**src/rtl/alu_pkg.sv**
```systemverilog
// Shared constants for the ALU micro-sequencer: opcodes, register select codes, state encoding.
// Build option ALU_FLAGS_WB_EN enables the flags write-back state (S_WRF).
package alu_pkg;
  localparam logic [2:0] OP_ADD = 3'b000;
  localparam logic [2:0] OP_SUB = 3'b001;
  localparam logic [2:0] OP_AND = 3'b010;
  localparam logic [2:0] OP_OR  = 3'b011;
  localparam logic [2:0] OP_XOR = 3'b100;
  localparam logic [2:0] OP_NOT = 3'b101;
  localparam logic [2:0] OP_INC = 3'b110;
  localparam logic [2:0] OP_INV = 3'b111;

  localparam logic [1:0] RS_NONE = 2'b00;
  localparam logic [1:0] RS_X1   = 2'b01;
  localparam logic [1:0] RS_X2   = 2'b10;
  localparam logic [1:0] RS_X3   = 2'b11;

  localparam logic [1:0] WS_NONE = 2'b00;
  localparam logic [1:0] WS_RES  = 2'b01;
  localparam logic [1:0] WS_FLG  = 2'b10;

  typedef logic [2:0] state_t;
  localparam state_t S_IDLE = 3'd0;
  localparam state_t S_LDA  = 3'd1;
  localparam state_t S_LDB  = 3'd2;
  localparam state_t S_EXEC = 3'd3;
  localparam state_t S_WRR  = 3'd4;
  localparam state_t S_WRF  = 3'd5;
endpackage

```
**src/rtl/alu_op_decode.sv**
```systemverilog
// Combinational opcode classifier: unary ops skip the second operand load.
module alu_op_decode
  import alu_pkg::*;
(
  input  logic [2:0] opcode,
  output logic       is_unary,
  output logic       is_invalid
);
  assign is_unary   = (opcode == OP_NOT) || (opcode == OP_INC);
  assign is_invalid = (opcode == OP_INV);
endmodule

```
**src/rtl/alu_useq.sv**
```systemverilog
// ALU micro-sequencer: loads operands over a shared bus, runs one EXEC cycle, writes back.
// Build option ALU_FLAGS_WB_EN adds the flags write-back step after the result write.
module alu_useq
  import alu_pkg::*;
(
  input  logic       clk,
  input  logic       rst,
  input  logic       start,
  input  logic [2:0] opcode,
  input  logic       bus_gnt,
  output logic       ready,
  output logic [1:0] rs,
  output logic [1:0] ws,
  output logic [2:0] alu_op,
  output logic       done,
  output logic       err
);
  state_t     state, nxt;
  logic [2:0] op_q;
  logic       unary_q;
  logic       is_unary, is_invalid;
  logic       accept;

  alu_op_decode u_dec (
    .opcode     (opcode),
    .is_unary   (is_unary),
    .is_invalid (is_invalid)
  );

  assign accept = (state == S_IDLE) && start;

  always_comb begin
    nxt = state;
    case (state)
      S_IDLE: if (start && !is_invalid) nxt = S_LDA;
      S_LDA:  if (bus_gnt) nxt = unary_q ? S_EXEC : S_LDB;
      S_LDB:  if (bus_gnt) nxt = S_EXEC;
      S_EXEC: nxt = S_WRR;
`ifdef ALU_FLAGS_WB_EN
      S_WRR:  if (bus_gnt) nxt = S_WRF;
      S_WRF:  if (bus_gnt) nxt = S_IDLE;
`else
      S_WRR:  if (bus_gnt) nxt = S_IDLE;
`endif
      default: nxt = S_IDLE;
    endcase
  end

  // Unary-ness is captured with the opcode so the decoder only ever sees the live input.
  always_ff @(posedge clk) begin
    if (rst) begin
      state   <= S_IDLE;
      op_q    <= 3'b000;
      unary_q <= 1'b0;
      err     <= 1'b0;
    end else begin
      state <= nxt;
      err   <= accept && is_invalid;
      if (accept && !is_invalid) begin
        op_q    <= opcode;
        unary_q <= is_unary;
      end
    end
  end

  always_comb begin
    ready  = (state == S_IDLE);
    rs     = (state == S_LDA) ? RS_X1 : (state == S_LDB) ? RS_X2 : RS_NONE;
    alu_op = (state == S_EXEC) ? op_q : 3'b000;
`ifdef ALU_FLAGS_WB_EN
    ws   = (state == S_WRR) ? WS_RES : (state == S_WRF) ? WS_FLG : WS_NONE;
    done = (state == S_WRF) && bus_gnt;
`else
    ws   = (state == S_WRR) ? WS_RES : WS_NONE;
    done = (state == S_WRR) && bus_gnt;
`endif
  end
endmodule

```
**config.mk**
```make
export PLATFORM = ihp-sg13g2
export DESIGN_NAME = alu_useq
export DESIGN_NICKNAME = d
export VERILOG_FILES = /design/src/rtl/alu_pkg.sv /design/src/rtl/alu_op_decode.sv /design/src/rtl/alu_useq.sv
export SDC_FILE = /design/constraint.sdc
export NUM_CORES = 1
export LEC_CHECK = 0
export ABC_AREA = 1
export BUFFER_PORTS_ARGS = -buffer_cell sg13g2_buf_2
export CORE_AREA = 20 20 83 86
export CTS_BUF_LIST = sg13g2_buf_4 sg13g2_buf_8
export DETAILED_ROUTE_END_ITERATION = 16
export DIE_AREA = 0 0 103 106
export SYNTH_ARGS = -nofsm -noshare
export SYNTH_HDL_FRONTEND = slang
export SYNTH_HIERARCHICAL = 1
export SYNTH_SLANG_ARGS = --single-unit
export TNS_END_PERCENT = 20
```
**constraint.sdc**
```tcl
create_clock -name clk -period 0.9 [get_ports clk]
set_input_delay 0.135 -clock clk [delete_from_list [all_inputs] [get_ports clk]]
set_output_delay 0.135 -clock clk [all_outputs]
set_load 0.1 [all_outputs]
```
=== Word level (Yosys, flattened, before mapping) ===
Index checks and enable logic that the tools add are counted.

* Register bits: 8
* Bits of input ports: 7
* Word-level logic and storage cells: 34

* Equal/unequal tests: 11
* Muxes and demuxes: 10
* Reduce and logical (&&, ||, !) cells: 9

{| class="wikitable"
|+ Operators with widths
! operator !! count
|-
| 3-bit 2-to-1 mux || 5
|-
| 3-bit case mux with 5 select lines || 1
|-
| 3-bit equality test (second input constant) || 4
|-
| 3-bit by 2-bit equality test with 1-bit output (second input constant) || 2
|-
| 2-bit != test (second input constant) || 3
|-
| 1-bit logical AND || 5
|-
| 2-bit 2-to-1 mux || 2
|-
| 4-bit AND reduction || 1
|-
| 3-bit by 1-bit equality test with 1-bit output (second input constant) || 1
|-
| 3-bit zero test || 1
|-
| 1-bit 2-to-1 mux || 2
|-
| 2-bit by 1-bit != test with 1-bit output (second input constant) || 1
|-
| 1-bit zero test || 1
|-
| 1-bit logical OR || 1
|}

=== Longest topological paths before layout ===
Gate-level depths: netlist of the first run.

* Word-level depth: 5
* Mapped depth: 7
* Gate-level depth less buffers: 7

=== By module ===
The synthesis of the first run kept the hierarchy.

{| class="wikitable"
|+ Modules (own cells, without submodules)
! module !! instances !! cells an instance !! area an instance (um2) !! seq. area each (um2)
|-
| alu_useq || 1 || 63 || 821.9 || 391.9
|-
| alu_op_decode || 1 || 5 || 49.0 || 0.0
|}

=== Least setup slack after synthesis of the first run ===
OpenSTA, ideal clock, no wires.

* Kind: register -> register
* Start point: reg state[0]
* End point: reg op_q[0]
* Setup time: 0.124 ns
* Arrival: 1.186 ns
* Data required time: 0.776 ns
* Setup slack: -0.411 ns
* Cell stages (with the launch flop): 5
* Buffers on the path: 0
* Cell sequence: dfrbpq_1 -> nor3_2 -> nand2_2 -> o21ai_1 -> a21oi_1

* Cells in the longest elaborated chain, start to end: 3

{| class="wikitable"
|+ RTL lines
! what !! RTL line !! text
|-
| start, declared || alu_useq.sv:18 || <nowiki>state_t state, nxt;</nowiki>
|-
| start signal, assigned || alu_useq.sv:57 || <nowiki>state <= nxt;</nowiki>
|-
| 3-bit zero test || n/a ||
|-
| named net ready || alu_useq.sv:11 || <nowiki>output logic ready,</nowiki>
|-
| 1-bit logical AND || alu_useq.sv:30 || <nowiki>assign accept = (state == S_IDLE) && start;</nowiki>
|-
| 1-bit logical AND || alu_useq.sv:59 || <nowiki>if (accept && !is_invalid) begin</nowiki>
|-
| end signal, assigned || alu_useq.sv:60 || <nowiki>op_q <= opcode;</nowiki>
|-
| end, declared || alu_useq.sv:19 || <nowiki>logic [2:0] op_q;</nowiki>
|}

The timed path passes the listed nets, and every way through them passes these cells.
A chain may end at the register's enable or synchronous reset.

=== Worst setup path in the final report of the first run ===
* Start point: reg state[0]
* End point: out alu_op[1]

* Cells in the longest elaborated chain, start to end: 2

{| class="wikitable"
|+ RTL lines
! what !! RTL line !! text
|-
| 3-bit by 2-bit equality test with 1-bit output || alu_useq.sv:69 || <nowiki>alu_op = (state == S_EXEC) ? op_q : 3'b000;</nowiki>
|-
| 3-bit 2-to-1 mux || alu_useq.sv:69 ||
|-
| end, declared || alu_useq.sv:14 || <nowiki>output logic [2:0] alu_op,</nowiki>
|}

Every way passes these cells.

==> results.py, run 1 <==
metrics = {
    "detailed_routing": {
        "drt-pass1-iter-count": 3,
        "viasPerCell": 4.89,
        "route.detailed.wl_per_inst_um": 17.0,
        "drtIter0Drc": 37,
        "ant_nets": 0,
        "routed_wl_mm": 1.73,
        "via_count": 499,
        "drc_errors": 0,
    },
    "run_status": {
        "status": "finished, violations left",
        "failed_checks": "setup timing",
    },
    "placed_design": {
        "port_buffers": 15,
        "gp_congestion": 0.509,
        "place_hpwl_mm": 1.42,
        "placed_cells": 95,
        "place_area_um2": 1240,
    },
    "timing": {
        "fin_hold_ws_ns": 0.0992,
        "slew_headroom_pct": 91.5,
        "drv_fanout": 0,
        "finalHoldViolCount": 0,
        "fin_setup_tns_ns": -0.0852,
        "worst_slack_ns": -0.0320,
        "worst_pin_slew_ns": 0.214,
        "slew_viol_final": 0,
        "period_share_pct": 104,
        "period_needed_ns": 0.932,
        "finClkSkew_ns": 0.00279,
        "rsz0062_at_grt": "yes",
        "setup_viol": 5,
        "fmax_mhz": 1070,
    },
    "clocking": {
        "cts_tree": "done",
        "cts_root_buf": "buf_4",
        "cts_buffers": 3,
        "cts_buffer_depth": 2,
        "ctsHtreeMaxLevel": 1,
        "cts_num_sinks": 8,
        "clk_pin_slew_worst_paths_ns": 0.04,
        "hold_buffers": 0,
        "clock_latency_ns": 0.17,
    },
    "power": {
        "ir_worst_vdd_mv": 5.28,
        "power.internal_mw": 1.16,
        "power.share.combinational_pct": 54.6,
        "power_mw": 1.95,
        "power_frac_clock_pct": 11.0,
        "powerDensity_nw_per_um2": 1390,
        "switching_share_pct": 40.3,
        "power.leakage_nw": 158,
        "power.switching_mw": 0.784,
        "seqPwrFrac_pct": 34.4,
    },
    "floorplanning": {
        "row_count": 16,
        "fp.coreArea_um2": 3770,
        "die_area_um2": 10900,
        "die_h_um": 106,
        "die_w_um": 103,
        "ioPinCount": 17,
        "nWellTaps": 0,
        "initial_core_util_pct": 23.1,
    },
    "setup_path": {
        "worst_path_largest_cell_delay_ns": 0.21,
        "rrSetupSlack_ns": 0.03,
        "startpoint_type": "flip-flop",
        "cp_cell_sequence": "nand3_1 -> buf_4 -> nor2_2 -> buf_16",
        "worstPathRequired_ns": 0.76,
        "arrival_ns": 0.80,
        "crit_path_max_fanout": 5,
        "cp-end-kind": "output pin",
        "crit_type": "flip-flop to output pin",
        "cp_slowest_cell": "dfrbpq_2",
    },
    "synthesis": {
        "ys_seq_area_share_pct": 45.0,
        "synth_area_leaders": "dfrbpq_1 45%, inv_1 7.5%, nand2_1 7.5%",
        "ys_ff_latch": 8,
        "synth_cell_types": 16,
        "syn-cell-area_um2": 871,
        "synth.avg_cell_area_um2": 12.8,
        "synth_top_area_share_pct": 45.0,
        "synth_cells": 68,
        "yosys.area.top_type": "dfrbpq_1",
        "yosys_warnings": 4,
    },
    "run": {
        "cap_violations": 0,
    },
    "layout": {
        "drive_gt1_share_pct": 38.2,
        "diodes": 0,
        "area_delta_synth_final_pct": 61.5,
        "stdcell_area_um2": 1410,
        "fin_nets": 110,
        "stdcell_count": 102,
    },
    "grt": {
        "grt_pass1_vias": 514,
        "track_usage_pct": 2.45,
        "overflow": 0,
        "grt_pass1_wl_mm": 2.87,
        "grt_max_degree": 9,
        "antenna_found_initial": 0,
    },
    "worst_hold_path": {
        "worstHoldPathType": "input port to flip-flop",
    },
}
-- timing repair --
item,CTS,global route
setup endpoints to repair,8,14
resized for setup,16,4
setup buffers,2,1
pin swaps,2,7
-- routing by layer --
| metal | part of all wire, % | routed length [um] | global-route usage, % |
|---|---|---|---|
| Metal5 | 0 | 0 | 0 |
| Metal4 | 0 | 0 | 0 |
| Metal3 | 54 | 936 | 4.97 |
| Metal2 | 46 | 792 | 4.74 |
-- cell usage in the layout (no fill, tap or decap), types with 3 or more instances in the layout --
master,n
nor2_2,5
inv_1,9
nand2_2,5
nor2_1,5
nor2b_1,4
nand3_1,6
dfrbpq_1,5
dfrbpq_2,3
a21oi_1,5
inv_2,4
o21ai_1,5
buf_1,6
tiehi,8
buf_2,8
buf_8,6
buf_4,4
nand2_1,7
buf_16,3
-- worst paths after layout --
path / from / end / depth (start not counted)
setup / recovery: state[0] / alu_op[1] / 4
hold / removal: rst / state[2] / 2
setup reg to reg: state[2] / state[1] / 7
hold reg to reg: unary_q / unary_q / 2
-- power groups by stage --
stage	Sequential, mW	Clock [mW]	Combinational (mW)
finish	0.670	0.215	1.06
global route	0.678	0.233	1.14
CTS	0.669	0.219	1.03
detailed placement	0.669	0	0.918
global placement	0.668	0	0.910
floorplan	0.676	0	0.627
-- sequential cells by signal, summed over array words and instances (netlist names) --
| signal | count |
|---|---|
| state | 3 |
| err | 1 |
| op_q | 3 |
| unary_q | 1 |
-- layout make-up --
type,instances,area (um^2)
tie cells,9,65.3
multi-input cells,45,414
inverters,12,72.6
clock inverters,1,5.44
repair buffers,24,408
flip-flops and latches,8,397
fillers,249,2370
clock buffers,3,43.5
-- cell families after synthesis --
family | synth area share (%)
simple gates | 34.6
buf+inv | 8.33
compound gates | 10.4
other cells | 1.67
flops | 45.0
-- cells in the mapped netlist --
master / n
a21oi_1: 5
buf_1: 1
dfrbpq_1: 8
inv_1: 12
nand2_1: 9
nand2_2: 3
nand2b_1: 1
nand3_1: 6
nand4_1: 1
nor2_1: 9
nor2_2: 1
nor2b_1: 4
nor3_2: 1
o21ai_1: 5
tiehi: 1
tielo: 1
-- critical path, delay by kind of cell, from the launching register on --
kind / cells / cell delay (ns)
AND/OR/NAND/NOR: 2 / 0.20
flip-flops: 1 / 0.21
buffers and inverters: 2 / 0.22
-- metrics by stage --
step / setup slack, ns / utilization [%]
2_1_floorplan: -0.389 / -
3_3_place_gp: 0.0383 / 32.7
3_5_place_dp: 0.0235 / 32.7
4_1_cts: -0.0298 / 36.6
5_1_grt: -0.0786 / 37.3
6_report: -0.0320 / 37.3
Note: power is estimated with default switching activity, not from simulation.
==> run 2, diff against run 1 <==
Settings changed: ABC_AREA 1 to not set, ABC_CLOCK_PERIOD_IN_PS set to 900.
==> run 2 against run 1 <==
The flow still finishes with violations (setup timing). Fmax shrank 2.2%. Global-route usage grew 0.39 points. Total power shrank 51%. Critical path depth is the same. Highest routed layer unchanged. Sequential share of layout area shrank 1.3 points. Critical endpoint is now alu_op[0]. Area after synthesis shrank 0.21%. Via count shrank 12%. Count of clock-buffer cells in the layout is the same.
==> results.py, run 2 <==
metrics = {
    "run_status": {
        "status": "finished, violations left",
        "failed_checks": "setup timing",
    },
    "floorplanning": {
        "ioPinCount": 17,
        "row_count": 16,
        "fp.coreArea_um2": 3770,
        "initial_core_util_pct": 23.0,
        "die_h_um": 106,
        "nWellTaps": 0,
        "die_w_um": 103,
        "die_area_um2": 10900,
    },
    "clocking": {
        "clk_pin_slew_worst_paths_ns": 0.04,
        "cts_buffers": 3,
        "cts_tree": "done",
        "ctsHtreeMaxLevel": 1,
        "cts_buffer_depth": 2,
        "cts_num_sinks": 8,
        "cts_root_buf": "buf_4",
        "hold_buffers": 0,
        "clock_latency_ns": 0.17,
    },
    "layout": {
        "layout_commonest_cell": "buf_2",
        "stdcell_count": 89,
        "stdcell_area_um2": 1470,
        "final_cell_mix": "10 x buf_2, 8 x tiehi, 7 x nor2b_1, 7 x buf_1, 6 x buf_16",
        "largestRegisters": "op_q x3, state x3",
        "drive_gt1_share_pct": 41.6,
        "diodes": 0,
        "area_delta_synth_final_pct": 69.3,
        "fin_nets": 97,
    },
    "placed_design": {
        "place_hpwl_mm": 1.54,
        "placed_cells": 82,
        "place_area_um2": 1340,
        "port_buffers": 15,
        "gp_congestion": 0.495,
    },
    "synthesis": {
        "syn-cell-area_um2": 869,
        "ys_seq_area_share_pct": 45.1,
        "synth.avg_cell_area_um2": 16.1,
        "synth_cell_types": 22,
        "synth_cells": 54,
        "ys_ff_latch": 8,
        "synth_top_area_share_pct": 45.1,
        "synth_area_leaders": "dfrbpq_1 45%, nor2b_1 9.4%, mux2_1 8.4%",
        "yosys.area.top_type": "dfrbpq_1",
        "synth_ff_type": "dfrbpq_1",
        "synth.most_common_cell": "nor2b_1",
        "yosys_warnings": 4,
        "yosys-top-cells-count": "9 x nor2b_1, 8 x dfrbpq_1, 7 x and2_1, 4 x mux2_1",
    },
    "timing": {
        "period_share_pct": 106,
        "rsz0062_at_grt": "yes",
        "fin_hold_ws_ns": 0.117,
        "drv_fanout": 0,
        "period_needed_ns": 0.953,
        "setup_viol": 7,
        "worst_slack_ns": -0.0526,
        "fmax_mhz": 1050,
        "finalHoldViolCount": 0,
        "finClkSkew_ns": 0.00498,
        "slew_viol_final": 0,
        "fin_setup_tns_ns": -0.279,
        "slew_headroom_pct": 89.7,
        "worst_pin_slew_ns": 0.258,
    },
    "power": {
        "power.leakage_nw": 156,
        "ir_worst_vdd_mv": 1.60,
        "power_mw": 0.957,
        "powerDensity_nw_per_um2": 650,
    },
    "grt": {
        "grt_pass1_vias": 490,
        "grt_max_degree": 9,
        "overflow": 0,
        "grt_pass1_wl_mm": 3.16,
        "track_usage_pct": 2.84,
        "antenna_found_initial": 0,
    },
    "worst_hold_path": {
        "worstHoldPathType": "input port to flip-flop",
    },
    "detailed_routing": {
        "route.detailed.wl_per_inst_um": 21.4,
        "routed_wl_mm": 1.90,
        "via_count": 440,
        "viasPerCell": 4.94,
        "ant_nets": 0,
        "drc_errors": 0,
        "drtIter0Drc": 9,
        "drt-pass1-iter-count": 2,
    },
    "run": {
        "cap_violations": 0,
    },
    "setup_path": {
        "crit_path_max_fanout": 3,
        "crit_type": "flip-flop to output pin",
        "startpoint_type": "flip-flop",
        "arrival_ns": 0.82,
        "cp-end-kind": "output pin",
        "worstPathRequired_ns": 0.76,
    },
}
-- run 2: cell count changes in the layout (fill, tap and decap cells not counted), sizes merged, moves of 2 or more --
cell    change
nand2      -10
inv         -9
and2        +7
nor2        -7
nand3       -6
nor2b       +5
o21ai       -5
mux2        +4
a21oi       -3
buf         +2
nand3b      +2
-- run 2: layout make-up --
class                           count  area, um^2
Timing Repair Buffer               26         484
Inverter                            3        16.3
Fill cell                         246        2300
Clock buffer                        3        43.5
Multi-Input combinational cell     39         459
Sequential cell                     8         397
Clock inverter                      1        5.44
Tie cell                            9        65.3
-- run 2: power breakdown --
| group | switching (mW) | internal [mW] | total, mW |
|---|---|---|---|
| Sequential | 0.0106 | 0.509 | 0.520 |
| Clock | 0.0860 | 0.125 | 0.211 |
| Combinational | 0.118 | 0.108 | 0.226 |
-- run 2: worst paths after layout --
check                   end  cells past startpoint  slack, ns     start
setup / recovery  alu_op[0]                      4      -0.05  state[0]
hold / removal     state[2]                      2       0.12       rst
setup reg to reg    op_q[2]                      4       0.01  state[0]
hold reg to reg    state[2]                      2       0.38  state[2]
-- run 2: routing by layer --
| metal | track usage, % | wire length (um) | up-vias | share of wire [%] |
|---|---|---|---|---|
| Metal1 | - | - | 244 | - |
| Metal2 | 8.05 | 1100 | 196 | 58 |
| Metal3 | 3.95 | 800 | 0 | 42 |
| Metal4 | 0 | 0 | 0 | 0 |
| Metal5 | 0 | 0 | - | 0 |
-- run 2: critical path, cell delays in order, from the launching register on --
cell      delay (ns)
dfrbpq_2        0.20
nor2b_2         0.11
and2_1          0.12
and2_2          0.13
buf_16          0.09
-- run 2: per-stage QoR --
stage / util (%) / setup slack (ns)
3_3_place_gp: 35.4 / -0.0420
3_5_place_dp: 35.4 / -0.0786
6_report: 39.0 / -0.0526
5_1_grt: 39.0 / -0.0988
4_1_cts: 38.5 / -0.0522
2_1_floorplan: - / -0.284
-- run 2: cells by family (layout without fill, tap and decap cells) --
family	count (synthesis)	in the layout	share of synthesized area, %
buffers and inverters	5	33	3.55
multiplexers	4	4	8.35
XOR/XNOR	1	1	1.67
other	2	9	1.67
AND/OR/NAND/NOR	30	30	34.4
AO/OA/AOI/OAI	4	4	5.22
flip-flops	8	8	45.1
-- run 2: timing repair --
item	4_1_cts	5_1_grt
pin swaps	5	0
resized for setup	12	2
endpoints found under the setup margin	8	11
setup buffers	2	1
endpoints found under the hold margin	0	0
